`src/rtl/mem_port_arbiter_if.sv`:
```
// Handshake bundle between the IF/MA requesters, the shared memory port and the arbiter.
interface mem_port_arbiter_if #(
  parameter int AW = 32,
  parameter int DW = 32
);
  logic          if_req;
  logic [AW-1:0] if_addr;
  logic          if_ack;
  logic [DW-1:0] if_rdata;
  logic          ma_req;
  logic          ma_we;
  logic [AW-1:0] ma_addr;
  logic [DW-1:0] ma_wdata;
  logic          ma_ack;
  logic [DW-1:0] ma_rdata;
  logic          mem_en;
  logic          mem_we;
  logic [AW-1:0] mem_addr;
  logic [DW-1:0] mem_wdata;
  logic [DW-1:0] mem_rdata;
  logic          mem_ready;
  logic          grant_ma;
  logic          timeout_err;

  modport slave (
    input  if_req, if_addr, ma_req, ma_we, ma_addr, ma_wdata, mem_rdata, mem_ready,
    output if_ack, if_rdata, ma_ack, ma_rdata, mem_en, mem_we, mem_addr, mem_wdata,
           grant_ma, timeout_err
  );

  modport master (
    output if_req, if_addr, ma_req, ma_we, ma_addr, ma_wdata, mem_rdata, mem_ready,
    input  if_ack, if_rdata, ma_ack, ma_rdata, mem_en, mem_we, mem_addr, mem_wdata,
           grant_ma, timeout_err
  );
endinterface

```
`src/rtl/mem_port_arbiter.sv`:
```
// Shared memory port arbiter (IF vs MA) with registered handshake and access watchdog.
// Define MEM_ARB_RR_EN for round-robin tie breaking; default build gives MA fixed priority.
module mem_port_arbiter #(
  parameter int AW      = 32,
  parameter int DW      = 32,
  parameter int TIMEOUT = 15
) (
  input  logic               clk_i,
  input  logic               rst_i,
  mem_port_arbiter_if.slave  bus
);
  typedef enum logic [1:0] {IDLE, BUSY, RESP} state_e;

  localparam logic [7:0] TO = 8'(TIMEOUT);

  state_e        state_q;
  logic [7:0]    wd_q, wd_d;
  logic          mem_en_q, mem_we_q, if_ack_q, ma_ack_q, grant_ma_q, terr_q;
  logic [AW-1:0] mem_addr_q;
  logic [DW-1:0] mem_wdata_q, if_rdata_q, ma_rdata_q, rsp_d;
  logic          pick_ma_d, done_d;

`ifdef MEM_ARB_RR_EN
  // Reset as if MA went last so the first tie goes to IF.
  logic last_ma_q;
  assign pick_ma_d = bus.ma_req & (~bus.if_req | ~last_ma_q);
`else
  assign pick_ma_d = bus.ma_req;
`endif

  assign wd_d   = wd_q + 8'd1;
  // mem_ready wins over a watchdog expiry in the same cycle.
  assign done_d = bus.mem_ready | (wd_d == TO);
  assign rsp_d  = bus.mem_ready ? bus.mem_rdata : {DW{1'b1}};

  always_ff @(posedge clk_i) begin
    if (rst_i) begin
      state_q     <= IDLE;
      wd_q        <= '0;
      mem_en_q    <= 1'b0;
      mem_we_q    <= 1'b0;
      if_ack_q    <= 1'b0;
      ma_ack_q    <= 1'b0;
      grant_ma_q  <= 1'b0;
      terr_q      <= 1'b0;
      mem_addr_q  <= '0;
      mem_wdata_q <= '0;
      if_rdata_q  <= '0;
      ma_rdata_q  <= '0;
`ifdef MEM_ARB_RR_EN
      last_ma_q   <= 1'b1;
`endif
    end else begin
      case (state_q)
        IDLE: begin
          if (bus.if_req | bus.ma_req) begin
            grant_ma_q  <= pick_ma_d;
            mem_addr_q  <= pick_ma_d ? bus.ma_addr  : bus.if_addr;
            mem_we_q    <= pick_ma_d & bus.ma_we;
            mem_wdata_q <= pick_ma_d ? bus.ma_wdata : '0;
            mem_en_q    <= 1'b1;
            wd_q        <= '0;
            state_q     <= BUSY;
`ifdef MEM_ARB_RR_EN
            last_ma_q   <= pick_ma_d;
`endif
          end
        end
        BUSY: begin
          if (done_d) begin
            mem_en_q <= 1'b0;
            mem_we_q <= 1'b0;
            if (!bus.mem_ready) terr_q <= 1'b1;
            if (grant_ma_q) begin
              ma_ack_q <= 1'b1;
              if (!mem_we_q) ma_rdata_q <= rsp_d;
            end else begin
              if_ack_q   <= 1'b1;
              if_rdata_q <= rsp_d;
            end
            state_q <= RESP;
          end else begin
            wd_q <= wd_d;
          end
        end
        RESP: begin
          if_ack_q <= 1'b0;
          ma_ack_q <= 1'b0;
          state_q  <= IDLE;
        end
        default: state_q <= IDLE;
      endcase
    end
  end

  assign bus.mem_en      = mem_en_q;
  assign bus.mem_we      = mem_we_q;
  assign bus.mem_addr    = mem_addr_q;
  assign bus.mem_wdata   = mem_wdata_q;
  assign bus.if_ack      = if_ack_q;
  assign bus.if_rdata    = if_rdata_q;
  assign bus.ma_ack      = ma_ack_q;
  assign bus.ma_rdata    = ma_rdata_q;
  assign bus.grant_ma    = grant_ma_q;
  assign bus.timeout_err = terr_q;
endmodule

```
`src/flat_wrapper.sv`:
```
// flat-port wrapper written by rule: the top's interface ports become plain ports
module mem_port_arbiter_flat 
#(
  parameter int AW      = 32,
  parameter int DW      = 32,
  parameter int TIMEOUT = 15
)
  (clk_i, rst_i, bus_if_req, bus_if_addr, bus_ma_req, bus_ma_we, bus_ma_addr, bus_ma_wdata, bus_mem_rdata, bus_mem_ready, bus_if_ack, bus_if_rdata, bus_ma_ack, bus_ma_rdata, bus_mem_en, bus_mem_we, bus_mem_addr, bus_mem_wdata, bus_grant_ma, bus_timeout_err);
  mem_port_arbiter_if #(.AW(AW), .DW(DW)) bus_i ();
  input  logic clk_i;
  input  logic rst_i;
  input wire logic [$bits(bus_i.if_req)-1:0] bus_if_req;
  input wire logic [$bits(bus_i.if_addr)-1:0] bus_if_addr;
  input wire logic [$bits(bus_i.ma_req)-1:0] bus_ma_req;
  input wire logic [$bits(bus_i.ma_we)-1:0] bus_ma_we;
  input wire logic [$bits(bus_i.ma_addr)-1:0] bus_ma_addr;
  input wire logic [$bits(bus_i.ma_wdata)-1:0] bus_ma_wdata;
  input wire logic [$bits(bus_i.mem_rdata)-1:0] bus_mem_rdata;
  input wire logic [$bits(bus_i.mem_ready)-1:0] bus_mem_ready;
  output wire logic [$bits(bus_i.if_ack)-1:0] bus_if_ack;
  output wire logic [$bits(bus_i.if_rdata)-1:0] bus_if_rdata;
  output wire logic [$bits(bus_i.ma_ack)-1:0] bus_ma_ack;
  output wire logic [$bits(bus_i.ma_rdata)-1:0] bus_ma_rdata;
  output wire logic [$bits(bus_i.mem_en)-1:0] bus_mem_en;
  output wire logic [$bits(bus_i.mem_we)-1:0] bus_mem_we;
  output wire logic [$bits(bus_i.mem_addr)-1:0] bus_mem_addr;
  output wire logic [$bits(bus_i.mem_wdata)-1:0] bus_mem_wdata;
  output wire logic [$bits(bus_i.grant_ma)-1:0] bus_grant_ma;
  output wire logic [$bits(bus_i.timeout_err)-1:0] bus_timeout_err;
  assign bus_i.if_req = bus_if_req;
  assign bus_i.if_addr = bus_if_addr;
  assign bus_i.ma_req = bus_ma_req;
  assign bus_i.ma_we = bus_ma_we;
  assign bus_i.ma_addr = bus_ma_addr;
  assign bus_i.ma_wdata = bus_ma_wdata;
  assign bus_i.mem_rdata = bus_mem_rdata;
  assign bus_i.mem_ready = bus_mem_ready;
  assign bus_if_ack = bus_i.if_ack;
  assign bus_if_rdata = bus_i.if_rdata;
  assign bus_ma_ack = bus_i.ma_ack;
  assign bus_ma_rdata = bus_i.ma_rdata;
  assign bus_mem_en = bus_i.mem_en;
  assign bus_mem_we = bus_i.mem_we;
  assign bus_mem_addr = bus_i.mem_addr;
  assign bus_mem_wdata = bus_i.mem_wdata;
  assign bus_grant_ma = bus_i.grant_ma;
  assign bus_timeout_err = bus_i.timeout_err;
  mem_port_arbiter #(.AW(AW), .DW(DW), .TIMEOUT(TIMEOUT)) u_core (.clk_i(clk_i), .rst_i(rst_i), .bus(bus_i));
endmodule
```
`config.mk`:
```
export PLATFORM = ihp-sg13g2
export DESIGN_NAME = mem_port_arbiter_flat
export DESIGN_NICKNAME = d
export VERILOG_FILES = /design/src/rtl/mem_port_arbiter_if.sv /design/src/rtl/mem_port_arbiter.sv /design/src/flat_wrapper.sv
export SDC_FILE = /design/constraint.sdc
export NUM_CORES = 1
export LEC_CHECK = 0
export BUFFER_PORTS_ARGS = -buffer_cell sg13g2_buf_2
export CORE_ASPECT_RATIO = 1.4
export CORE_UTILIZATION = 35
export CTS_CLUSTER_DIAMETER = 150
export DETAILED_ROUTE_END_ITERATION = 12
export GPL_ROUTABILITY_DRIVEN = 0
export PLACE_DENSITY = 0.69
export SYNTH_ARGS = -nofsm -noshare
export SYNTH_HDL_FRONTEND = slang
export SYNTH_SLANG_ARGS = --single-unit
```
`constraint.sdc`:
```
create_clock -name clk_i -period 1.25 [get_ports clk_i]
set_input_delay 0.0625 -clock clk_i [delete_from_list [all_inputs] [get_ports clk_i]]
set_output_delay 0.0625 -clock clk_i [all_outputs]
set_load 0.02 [all_outputs]
```
`ihp-sg13g2_excerpts/config.mk`:
```
# Excerpt of ihp-sg13g2/config.mk
# A value set with ?= is a default, which the design's own settings replace.
export DONT_USE_CELLS += \
sg13g2_lgcp_1 \
sg13g2_sighold \
sg13g2_slgcp_1 \
sg13g2_dfrbp_2
export CORE_MARGIN ?= 17.5
export PLACE_DENSITY ?= 0.65
export MIN_ROUTING_LAYER    ?= Metal2
export MAX_ROUTING_LAYER    ?= Metal5
```
`ihp-sg13g2_excerpts/tech.lef`:
```
# Excerpt of ihp-sg13g2/lef/sg13g2_tech.lef
LAYER Metal2
  TYPE ROUTING ;
  DIRECTION VERTICAL ;
  PITCH 0.48 ;
  WIDTH 0.20 ;
END Metal2
LAYER Metal3
  TYPE ROUTING ;
  DIRECTION HORIZONTAL ;
  PITCH 0.42 ;
  WIDTH 0.20 ;
END Metal3
LAYER Metal4
  TYPE ROUTING ;
  DIRECTION VERTICAL ;
  PITCH 0.48 ;
  WIDTH 0.20 ;
END Metal4
LAYER Metal5
  TYPE ROUTING ;
  DIRECTION HORIZONTAL ;
  PITCH 0.42 ;
  WIDTH 0.20 ;
END Metal5
# Excerpt of ihp-sg13g2/lef/sg13g2_stdcell.lef
SITE CoreSite
  CLASS CORE ;
  SIZE 0.48 BY 3.78 ;
END CoreSite
```
`ihp-sg13g2_excerpts/setRC.tcl`:
```
# Excerpt of ihp-sg13g2/setRC.tcl
# Resistance in kohm and capacitance in pF, per um of wire. Final timing uses extracted values instead.
set_layer_rc -layer Metal2 -resistance 2.53519E-03 -capacitance 1.69121E-04
set_layer_rc -layer Metal3 -resistance 1.54329E-03 -capacitance 1.82832E-04
set_layer_rc -layer Metal4 -resistance 6.31424E-04 -capacitance 1.66454E-04
set_layer_rc -layer Metal5 -resistance 6.84051E-04 -capacitance 8.57431E-05
set_wire_rc -signal -resistance 2.07259E-03 -capacitance 1.73072E-04
set_wire_rc -clock -resistance 2.48603E-03 -capacitance 1.44812E-04
```
`ihp-sg13g2_excerpts/cells.lib`:
```
/* Parts of the Liberty data used for synthesis and timing (excerpt, values as in the source). It
   holds, for a selection of cell families, the type with the most instances after synthesis (run
   1). Some cells of the worst setup path after synthesis (run 1) are included. Some of that path's
   arcs have their delay table, with only the index points near the path's slews and loads. Of an
   arc's conditions, only those that set its delay on the path are kept. Further tables are
   examples, with their first few index points only. Everything else is left out. */
/* ihp-sg13g2/lib/sg13g2_stdcell_typ_1p20V_25C.lib */
library (sg13g2_stdcell_typ_1p20V_25C) {
  delay_model : table_lookup;
  capacitive_load_unit (1,pf);
  leakage_power_unit : "1pW";
  time_unit : "1ns";
  voltage_unit : "1V";
  nom_temperature : 25;
  nom_voltage : 1.2;
  operating_conditions (sg13g2_stdcell_typ_1p20V_25C) {
    process : 1;
    temperature : 25;
    voltage : 1.2;
  }
  lu_table_template (TIMING_DELAY_7x7ds1) {
    variable_1 : input_net_transition;
    variable_2 : total_output_net_capacitance;
  }
  power_lut_template (passive_POWER_7x1ds1) {
    variable_1 : input_transition_time;
  }
  cell (sg13g2_a21o_1) {
    area : 12.7008;
    pin (X) {
      direction : "output";
      function : "((A1*A2)+B1)";
      max_capacitance : 0.3;
      timing () {
        related_pin : "A2";
        timing_sense : positive_unate;
        timing_type : combinational;
        when : "!B1";
        cell_fall (TIMING_DELAY_7x7ds1) {
          index_1 ("0.0186, 0.0966, 0.174");
          index_2 ("0.001, 0.0234");
          values ( \
            "0.100553, 0.165033", \
            "0.131804, 0.196942", \
            "0.153553, 0.220067" \
          );
        }
      }
    }
    pin (A1) {
      direction : "input";
      capacitance : 0.00271758;
      rise_capacitance : 0.00270998;
      fall_capacitance : 0.00272519;
    }
    pin (A2) {
      direction : "input";
      capacitance : 0.00280734;
      rise_capacitance : 0.00285139;
      fall_capacitance : 0.00276328;
    }
    pin (B1) {
      direction : "input";
      capacitance : 0.00263163;
      rise_capacitance : 0.00269596;
      fall_capacitance : 0.00256731;
    }
  }
  cell (sg13g2_a22oi_1) {
    area : 10.8486;
    cell_leakage_power : 138.865;
    pin (Y) {
      direction : "output";
      function : "!((A1*A2)+(B1*B2))";
      max_capacitance : 0.3;
    }
    pin (A1) {
      direction : "input";
      capacitance : 0.00310361;
      rise_capacitance : 0.00308057;
      fall_capacitance : 0.00312665;
    }
    pin (A2) {
      direction : "input";
      capacitance : 0.00309569;
      rise_capacitance : 0.00314706;
      fall_capacitance : 0.00304433;
    }
    pin (B1) {
      direction : "input";
      capacitance : 0.00303787;
      rise_capacitance : 0.00317505;
      fall_capacitance : 0.0029007;
    }
    pin (B2) {
      direction : "input";
      capacitance : 0.00301539;
      rise_capacitance : 0.00307879;
      fall_capacitance : 0.002952;
    }
  }
  cell (sg13g2_buf_1) {
    area : 7.2576;
    cell_leakage_power : 110.317;
    pin (X) {
      direction : "output";
      function : "A";
      max_capacitance : 0.3;
    }
    pin (A) {
      direction : "input";
      capacitance : 0.00226339;
      rise_capacitance : 0.00229273;
      fall_capacitance : 0.00223405;
    }
  }
  cell (sg13g2_buf_4) {
    area : 14.5152;
    pin (X) {
      direction : "output";
      function : "A";
      max_capacitance : 1.2;
      timing () {
        related_pin : "A";
        timing_sense : positive_unate;
        timing_type : combinational;
        cell_fall (TIMING_DELAY_7x7ds1) {
          index_1 ("0.0186, 0.0966");
          index_2 ("0.001, 0.0936");
          values ( \
            "0.0624446, 0.126646", \
            "0.0998451, 0.165055" \
          );
        }
      }
    }
    pin (A) {
      direction : "input";
      capacitance : 0.00370215;
      rise_capacitance : 0.0038592;
      fall_capacitance : 0.00354511;
    }
  }
  cell (sg13g2_buf_8) {
    area : 23.5872;
    pin (X) {
      direction : "output";
      function : "A";
      max_capacitance : 2.4;
      timing () {
        related_pin : "A";
        timing_sense : positive_unate;
        timing_type : combinational;
        cell_fall (TIMING_DELAY_7x7ds1) {
          index_1 ("0.0186, 0.0966, 0.174");
          index_2 ("0.001, 0.1872");
          values ( \
            "0.0630408, 0.128584", \
            "0.100198, 0.166951", \
            "0.124937, 0.193854" \
          );
        }
      }
    }
    pin (A) {
      direction : "input";
      capacitance : 0.00856578;
      rise_capacitance : 0.00870885;
      fall_capacitance : 0.00842272;
    }
  }
  cell (sg13g2_dfrbpq_1) {
    area : 48.9888;
    cell_leakage_power : 510.516;
    pin (Q) {
      direction : "output";
      function : "IQ";
      max_capacitance : 0.3;
      timing () {
        related_pin : "CLK";
        timing_sense : non_unate;
        timing_type : rising_edge;
        cell_rise (TIMING_DELAY_7x7ds1) {
          index_1 ("0.0186, 0.0966");
          index_2 ("0.001, 0.0234");
          values ( \
            "0.156312, 0.221556", \
            "0.193883, 0.259702" \
          );
        }
      }
    }
    pin (CLK) {
      direction : "input";
      capacitance : 0.00276968;
      rise_capacitance : 0.00296935;
      fall_capacitance : 0.00253673;
      internal_power () {
        rise_power (passive_POWER_7x1ds1) {
          index_1 ("0.0186, 0.0966, 0.174");
          values ( \
            "0.0110468, 0.0106605, 0.0106869" \
          );
        }
      }
    }
    pin (D) {
      direction : "input";
      capacitance : 0.00141962;
      rise_capacitance : 0.00140953;
      fall_capacitance : 0.00142972;
    }
    pin (RESET_B) {
      direction : "input";
      capacitance : 0.00508666;
      rise_capacitance : 0.00509659;
      fall_capacitance : 0.00507838;
    }
    ff (IQ,IQN) {
      clear : "RESET_B'";
      clocked_on : "CLK";
      next_state : "D";
    }
  }
  cell (sg13g2_mux2_1) {
    area : 18.144;
    cell_leakage_power : 246.339;
    pin (X) {
      direction : "output";
      function : "(!S*A0)+(S*A1)";
      max_capacitance : 0.3;
    }
    pin (A0) {
      direction : "input";
      capacitance : 0.00278055;
      rise_capacitance : 0.00282301;
      fall_capacitance : 0.00273808;
    }
    pin (A1) {
      direction : "input";
      capacitance : 0.00288461;
      rise_capacitance : 0.0029269;
      fall_capacitance : 0.00284232;
    }
    pin (S) {
      direction : "input";
      capacitance : 0.00505031;
      rise_capacitance : 0.00509659;
      fall_capacitance : 0.00500403;
    }
  }
  cell (sg13g2_nand4_1) {
    area : 10.8864;
    pin (Y) {
      direction : "output";
      function : "!(A*B*C*D)";
      max_capacitance : 0.3;
      timing () {
        related_pin : "A";
        timing_sense : negative_unate;
        timing_type : combinational;
        cell_fall (TIMING_DELAY_7x7ds1) {
          index_1 ("0.0186, 0.0966");
          index_2 ("0.001, 0.0234, 0.039");
          values ( \
            "0.0571422, 0.23621, 0.358715", \
            "0.0832838, 0.269501, 0.392465" \
          );
        }
      }
    }
    pin (A) {
      direction : "input";
      capacitance : 0.00287103;
      rise_capacitance : 0.00290247;
      fall_capacitance : 0.00283958;
    }
    pin (B) {
      direction : "input";
      capacitance : 0.00301034;
      rise_capacitance : 0.00310698;
      fall_capacitance : 0.00291369;
    }
    pin (C) {
      direction : "input";
      capacitance : 0.00302907;
      rise_capacitance : 0.00313842;
      fall_capacitance : 0.00291972;
    }
    pin (D) {
      direction : "input";
      capacitance : 0.00299934;
      rise_capacitance : 0.00312127;
      fall_capacitance : 0.00287742;
    }
  }
  cell (sg13g2_nor2_1) {
    area : 7.2576;
    cell_leakage_power : 82.9235;
    pin (Y) {
      direction : "output";
      function : "!(A+B)";
      max_capacitance : 0.3;
    }
    pin (A) {
      direction : "input";
      capacitance : 0.00304068;
      rise_capacitance : 0.00301218;
      fall_capacitance : 0.00306918;
    }
    pin (B) {
      direction : "input";
      capacitance : 0.00291906;
      rise_capacitance : 0.00299277;
      fall_capacitance : 0.00284534;
    }
  }
  cell (sg13g2_nor2b_2) {
    area : 12.7008;
    pin (Y) {
      direction : "output";
      function : "!(A+!B_N)";
      max_capacitance : 0.6;
      timing () {
        related_pin : "B_N";
        timing_sense : positive_unate;
        timing_type : combinational;
        cell_rise (TIMING_DELAY_7x7ds1) {
          index_1 ("0.0186, 0.0966, 0.174");
          index_2 ("0.001, 0.0468, 0.078");
          values ( \
            "0.0785573, 0.213982, 0.30378", \
            "0.116584, 0.252127, 0.34221", \
            "0.14183, 0.278166, 0.368214" \
          );
        }
      }
    }
    pin (A) {
      direction : "input";
      capacitance : 0.00567165;
      rise_capacitance : 0.00582798;
      fall_capacitance : 0.00551533;
    }
    pin (B_N) {
      direction : "input";
      capacitance : 0.00268047;
      rise_capacitance : 0.00272502;
      fall_capacitance : 0.00263592;
    }
  }
  cell (sg13g2_nor3_2) {
    area : 16.3296;
    pin (Y) {
      direction : "output";
      function : "!(A+B+C)";
      max_capacitance : 0.6;
      timing () {
        related_pin : "C";
        timing_sense : negative_unate;
        timing_type : combinational;
        cell_rise (TIMING_DELAY_7x7ds1) {
          index_1 ("0.0186, 0.0966");
          index_2 ("0.001, 0.0468, 0.078");
          values ( \
            "0.0462979, 0.253526, 0.390759", \
            "0.0695274, 0.282839, 0.420789" \
          );
        }
      }
    }
    pin (A) {
      direction : "input";
      capacitance : 0.00575969;
      rise_capacitance : 0.00569391;
      fall_capacitance : 0.00582547;
    }
    pin (B) {
      direction : "input";
      capacitance : 0.0057518;
      rise_capacitance : 0.00575015;
      fall_capacitance : 0.00575344;
    }
    pin (C) {
      direction : "input";
      capacitance : 0.00557185;
      rise_capacitance : 0.00574315;
      fall_capacitance : 0.00540054;
    }
  }
}
```
# Use of the excerpt's cells after synthesis (run 1)
# synth_cells_by_type
lib_cell	n	area_um2
nor2_1	172	1248.3
dfrbpq_1	144	7054.4
nor3_2	59	963.4
a22oi_1	35	379.7
buf_1	33	239.5
mux2_1	32	580.6
nand4_1	5	54.4
buf_8	4	94.3
buf_4	4	58.1
a21o_1	3	38.1
nor2b_2	2	25.4
other types (17)	178	1832.5
total	671	12568.8

# Slew, load and delay along the worst setup path after synthesis (run 1)
# Ideal clock, no wire load.
# synth_path_start
path_type	reg2reg
launch_clock_arrival_ns	0.0000
# synth_path_arcs
lib_cell	arc	edge_in_out	input_slew_ns	output_load_pF	arc_delay_ns
dfrbpq_1	CLK -> Q	rise -> rise	0.0000	0.0087	0.1698
buf_8	A -> X	rise -> rise	0.0467	0.0201	0.0770
nor2b_2	B_N -> Y	rise -> rise	0.0249	0.0058	0.0959
nand4_1	A -> Y	rise -> fall	0.0433	0.0036	0.0860
buf_4	A -> X	fall -> fall	0.0826	0.0171	0.1044
a21o_1	A2 -> X	fall -> fall	0.0302	0.0084	0.1266
buf_8	A -> X	fall -> fall	0.0433	0.0570	0.0946
buf_16	A -> X	fall -> fall	0.0373	0.0224	0.0758
nor2b_1	B_N -> Y	fall -> fall	0.0208	0.0054	0.0705
nor3_2	C -> Y	fall -> rise	0.0398	0.0014	0.0545
# synth_path_end
t_arrival_ns	0.9552
required_time_ns	1.1219
slack_ns	0.1668

==> results of run 1 <==
-- state kept, by name, summed over array words and instances, names as in the netlist --
| register | count |
|---|---|
| u_core.bus.grant_ma | 1 |
| u_core.bus.if_ack | 1 |
| u_core.bus.if_rdata | 32 |
| u_core.bus.ma_ack | 1 |
| u_core.bus.ma_rdata | 32 |
| u_core.bus.mem_addr | 32 |
| u_core.bus.mem_en | 1 |
| u_core.bus.mem_wdata | 32 |
| u_core.bus.mem_we | 1 |
| u_core.bus.timeout_err | 1 |
| u_core.state_q | 2 |
| u_core.wd_q | 8 |
-- logic make-up (layout without fill, tap and decap cells) --
logic type             count (synthesis)  in the layout
AO/OA/AOI/OAI                         61             61
buffers and inverters                 64            556
flip-flops                           144            144
multiplexers                          32             32
other                                  1            144
AND/OR/NAND/NOR                      369            369
-- worst max path at each step --
stage,startpoint,to,cells after the start
floorplan,u_core.wd_q[1],u_core.bus.if_rdata[15],9
global placement,u_core.wd_q[3],u_core.bus.if_rdata[18],6
detailed placement,u_core.wd_q[3],u_core.bus.if_rdata[24],6
CTS,u_core.wd_q[3],u_core.bus.ma_rdata[24],7
global route,u_core.state_q[0],u_core.bus.mem_addr[13],7
finish,u_core.wd_q[3],u_core.bus.ma_rdata[30],8
-- power breakdown --
group,switching (mW),internal [mW],total (mW)
clock,1.68,3.83,5.51
sequential,0.107,6.61,6.71
combinational,0.814,0.782,1.60
total,2.60,11.2,13.8
-- Yosys cell counts (5+ instances only) --
| cell | count | share of area (%) |
|---|---|---|
| buf_16 | 6 | 2.2 |
| mux2_1 | 32 | 4.6 |
| o21ai_1 | 7 | 0.51 |
| inv_1 | 6 | 0.26 |
| nor2b_1 | 66 | 4.8 |
| a22oi_1 | 35 | 3.0 |
| a21oi_1 | 16 | 1.2 |
| nor2_1 | 172 | 9.9 |
| nand4_1 | 5 | 0.43 |
| nor3_1 | 42 | 3.0 |
| buf_2 | 11 | 0.79 |
| buf_1 | 33 | 1.9 |
| nor3_2 | 59 | 7.7 |
| dfrbpq_1 | 144 | 56 |
-- routing by layer --
layer   up-vias  GRT usage [%]  wire [um]  part of all wire [%]
Metal5        -              0          0                     0
Metal4        0         0.1985       1134                   3.3
Metal3      184          13.21      14690                    43
Metal2     3097          22.98      18140                    53
Metal1     3486              -          -                     -
-- timing repair --
item | in CTS | in global routing
gates resized for setup | 1 | 14
pin swaps | 0 | 4
setup buffers | 0 | 6
hold endpoints to repair | 123 | 2
hold buffers | 117 | 4
endpoints found under the setup margin | 2 | 55
-- metrics by stage --
step                      utilization [%]  hold slack [ns]  setup WS (ns)  power, mW  area [um2]
final                               56.28          0.01675        0.08645      13.82       19720
after global routing                56.28         0.008665       0.002393      14.29       19720
after CTS                           55.83         0.001482       0.001258      13.84       19560
after detailed placement            45.83           0.2466        0.01884      8.066       16060
after global placement              45.83           0.2416        0.05573      8.047       16060
after floorplan                         -           0.1768         0.1668      7.494       13610
-- critical path, delay by kind of cell, from the launching register on --
kind | cells | cell delay (ns)
compound gates | 1 | 0.18
buf+inv | 3 | 0.25
simple gates | 4 | 0.41
flops | 1 | 0.20
-- cell type report --
type / count / area [um2]
clock buffers: 49 / 1504
clock inverters: 16 / 87.09
fillers: 1787 / 15320
inverters: 6 / 32.66
multi-input cells: 462 / 4723
flip-flops and latches: 144 / 7058
tie cells: 144 / 1045
repair buffers: 485 / 5271
==> impl_metrics.json, run 1 <==
{
  "nWellTaps": 0,
  "regToRegSetupSlack_ns": 0.09,
  "syn_area_um2": 12570,
  "fin_crit_sh_pct": 93.08,
  "seq_area_frac_synth_pct": 56.13,
  "synthDistinctLibCells": 28,
  "ant_nets": 0,
  "synth_top_flop_cell": "dfrbpq_1",
  "fin_skew_ns": 0.02895,
  "setup_violations": 0,
  "instances_no_fill": 1306,
  "final_nets": 1426,
  "cts.path.max_buffers": 3,
  "tns_ns": 0,
  "reg2regPathDepth": 8,
  "die_h_um": 259.2,
  "hold_viol": 0,
  "dpl.hpwl_um": 24690,
  "antenna_found_initial": 0,
  "pin_count": 268,
  "clk_pin_slew_ns": 0.03,
  "synth_compound_area_share_pct": 4.984,
  "violations": "max-fanout violations",
  "final_common_cell": "buf_2",
  "grt-ovfl-total": 0,
  "drive_gt1_share_pct": 31.70,
  "cts_tree": "built",
  "clock-sinks": 144,
  "antennaDiodeCount": 0,
  "dr.pass1.iters": 5,
  "min_period_ns": 1.164,
  "tightest_slew_ns": 0.2537,
  "worstPathMaxFanout": 7,
  "cp.required_ns": 1.50,
  "end_kind": "flip-flop",
  "coreArea_um2": 35040,
  "synth-simple-area-share_pct": 27.88,
  "rsz0062_at_grt": "false",
  "hold_class": "in2reg",
  "path_cells": "and2_1 -> nand4_1 -> a21o_1 -> buf_8 -> buf_1 -> buf_1 -> nor2b_1 -> nor3_2",
  "syn_area_per_cell_um2": 18.73,
  "worstSetupPathType": "reg2reg",
  "cp_common_cell": "buf_1",
  "syn_to_final_growth_pct": 56.88,
  "synthCells": 671,
  "cts_max_level": 5,
  "track_usage_pct": 8.832,
  "wire_per_inst_um": 26.00,
  "drc": 0,
  "leakage_nw": 1137,
  "holdPathStages": 4,
  "relSlewSlack_pct": 89.88,
  "grt_max_degree": 17,
  "startpoint_type": "flip-flop",
  "first_global_vias": 6987,
  "r2r-end": "u_core.bus.ma_rdata[30]",
  "viasPerCell": 5.181,
  "die_area_um2": 50590,
  "io_buffer_count": 267,
  "worstPathArrival_ns": 1.41,
  "initial_core_util_pct": 35.87,
  "layout_common_cells": "283 x buf_2, 171 x nor2_1, 144 x tiehi",
  "synth_mux_area_share_pct": 4.619,
  "cap_violations": 0,
  "clock.fmax_mhz": 859.4,
  "ys_warn_count": 1,
  "grt_pass1_wl_um": 51080,
  "min_to": "u_core.bus.mem_addr[30]",
  "drv_fanout": 1,
  "synth_comb_area_leader": "simple AND/OR/NAND/NOR gates",
  "dp_cells": 1114,
  "synthXorXnorAreaFrac_pct": 0,
  "report.final.slew_viol_count": 0,
  "status": "complete, but fails checks",
  "vias": 6767,
  "hp-start": "bus_ma_addr[30]",
  "synth-seq-cells": 144,
  "rr_startpoint": "u_core.wd_q[3]",
  "max_stage_delay_ns": 0.20,
  "die_w_um": 195.2,
  "insertion_delay_ns": 0.38,
  "power.density_nw_per_um2": 701.0,
  "drt_iter0_markers": 376,
  "ctsRootBufferMaster": "buf_8",
  "rows": 58,
  "wl_um": 33960,
  "numCtsBuffers": 49,
  "ir_worst_vdd_v": 0.008572,
  "cp_slowest_cell": "dfrbpq_2"
}
Note: power is estimated with default switching activity, not from simulation.
==> run 2: changes to the inputs <==
--- a/config.mk
+++ b/config.mk
@@ -7,11 +7,11 @@
 export LEC_CHECK = 0
 export BUFFER_PORTS_ARGS = -buffer_cell sg13g2_buf_2
 export CORE_ASPECT_RATIO = 1.4
-export CORE_UTILIZATION = 35
+export CORE_UTILIZATION = 30
 export CTS_CLUSTER_DIAMETER = 150
 export DETAILED_ROUTE_END_ITERATION = 12
 export GPL_ROUTABILITY_DRIVEN = 0
-export PLACE_DENSITY = 0.69
+export PLACE_DENSITY = 0.62
 export SYNTH_ARGS = -nofsm -noshare
 export SYNTH_HDL_FRONTEND = slang
 export SYNTH_SLANG_ARGS = --single-unit
==> constraint.sdc (replaced) <==
create_clock -name clk_i -period 1.3 [get_ports clk_i]
set_input_delay 0.065 -clock clk_i [delete_from_list [all_inputs] [get_ports clk_i]]
set_output_delay 0.065 -clock clk_i [all_outputs]
set_load 0.02 [all_outputs]
==> run 2 against run 1 <==
Final cell count down 0.77%. First-iteration DRC count decreased by 42%. Combinational power is 7% lower. Highest routed layer unchanged. Fmax shrank 1.1%. Sequential share of layout area is 0.34 points higher. The run still ends with max-fanout violations unresolved. Global-route usage fell by 1.2 points. Cell area shrank 0.99%. Largest cell class unchanged.
==> impl_metrics.json, run 2 (synthesis results as in run 1) <==
{
  "status": "complete, but fails checks",
  "violations": "max-fanout violations",
  "drv_fanout": 1,
  "grt_max_degree": 17,
  "syn_to_final_growth_pct": 55.33,
  "dp_cells": 1111,
  "antennaDiodeCount": 0,
  "ctsRootBufferMaster": "buf_8",
  "ir_worst_vdd_v": 0.006636,
  "numCtsBuffers": 49,
  "ant_nets": 0,
  "pwr-share-clk_pct": 40.0,
  "drive_gt1_share_pct": 30.63,
  "end_kind": "flip-flop",
  "setup_violations": 0,
  "grt_pass1_wl_um": 49630,
  "p_comb_share_pct": 11.3,
  "instances_no_fill": 1296,
  "min_period_ns": 1.176,
  "wl_um": 33240,
  "insertion_delay_ns": 0.37,
  "placedInstanceArea_um2": 15970,
  "startpoint_type": "flip-flop",
  "hold_viol": 0,
  "clock.fmax_mhz": 850.3,
  "coreArea_um2": 41040,
  "cap_violations": 0,
  "antenna_found_initial": 0,
  "wire_per_inst_um": 25.65,
  "post-cts-setup-buffer-count": 0,
  "clk_pin_slew_ns": 0.03,
  "worstPathArrival_ns": 1.42,
  "power_switching_mw": 2.465,
  "final_common_cell": "buf_2",
  "die_h_um": 277.2,
  "power_mw": 13.22,
  "initial_core_util_pct": 30.63,
  "layout_common_cells": "280 x buf_2, 172 x nor2_1, 144 x dfrbpq_1, 144 x tiehi, 120 x dlygate4sd3_1",
  "final_util_pct": 47.58,
  "grtUsagemetal2_pct": 19.35,
  "cts.path.max_buffers": 3,
  "relSlewSlack_pct": 90.23,
  "fin_ws_ns": 0.1239,
  "fin_hold_ws_ns": 0.02015,
  "nWellTaps": 0,
  "switching_share_pct": 18.64,
  "tightest_slew_ns": 0.2450,
  "grt-ovfl-total": 0,
  "track_usage_pct": 7.638,
  "cts_tree": "built",
  "use_metal4_pct": 0.1798,
  "seq_power_share_pct": 48.8,
  "tns_ns": 0,
  "p_int_mw": 10.76,
  "design_area_um2": 19520,
  "fin_skew_ns": 0.003419,
  "hold_class": "in2reg",
  "die_w_um": 208,
  "leakage_nw": 1505,
  "final_nets": 1416,
  "power.density_nw_per_um2": 677.2,
  "report.final.slew_viol_count": 0,
  "grt.busiest_layer": "Metal2",
  "die_area_um2": 57660,
  "grt_use_metal3_pct": 11.70,
  "pin_count": 268,
  "drt_iter0_markers": 218,
  "cp.required_ns": 1.54,
  "pre_cts_slack_ns": 0.09611,
  "clock-sinks": 144,
  "dr.pass1.iters": 4,
  "first_global_vias": 6970,
  "viasPerCell": 5.042,
  "fin_crit_sh_pct": 90.47,
  "rows": 63,
  "vias": 6535,
  "cts_max_level": 5,
  "worstPathMaxFanout": 8,
  "io_buffer_count": 267,
  "dpl.hpwl_um": 25410,
  "drc": 0,
  "rsz0062_at_grt": "false",
  "worstSetupPathType": "reg2reg"
}
==> run 2: cell count changes in the layout (fill, tap and decap cells not counted), moves of 2 or more <==
cell	change
buf_1	+2
buf_2	-3
buf_4	-4
buf_8	-4
dfrbpq_1	+2
dfrbpq_2	-2
==> run 2: repair_timing <==
item	in CTS	in global routing
endpoints found under the hold margin	124	2
resized for setup	0	1
endpoints found under the setup margin	0	5
hold buffers	117	3
==> run 2: critical path, stage by stage (launching register included) <==
cell and delay (ns):
dfrbpq_1 0.21, and2_1 0.12, nand4_1 0.16, a21o_1 0.18, buf_4 0.10, buf_2 0.11
nor2b_1 0.09, nor3_2 0.06
==> run 2: metal layers <==
metal	vias up	routed length [um]
Metal1	3464	-
Metal2	2955	17990
Metal3	116	14270
Metal4	0	975
Metal5	-	0
==> run 2: cell type report <==
cell class,count,area [um2]
fillers,2333,21510
flip-flops and latches,144,7054
inverters,6,32.66
multi-input cells,462,4712
repair buffers,475,5089
clock inverters,16,87.09
tie cells,144,1045
clock buffers,49,1504
==> run 2: final timing paths <==
kind	start	end	slack (ns)	depth (start not counted)
min reg2reg	u_core.bus.timeout_err	u_core.bus.timeout_err	0.29	2
min	bus_if_addr[29]	u_core.bus.mem_addr[29]	0.02	4
max reg2reg	u_core.wd_q[3]	u_core.bus.if_rdata[24]	0.12	7
max	u_core.wd_q[3]	u_core.bus.if_rdata[24]	0.12	7
==> run 2: power by group through the flow <==
stage          sequential (mW)  combinational (mW)  clock, mW
2_1_floorplan             6.63               0.580          0
3_3_place_gp              6.50                1.23          0
3_5_place_dp              6.50                1.25          0
4_1_cts                   6.45                1.48       5.40
5_1_grt                   6.47                1.63       5.64
6_report                  6.45                1.49       5.28
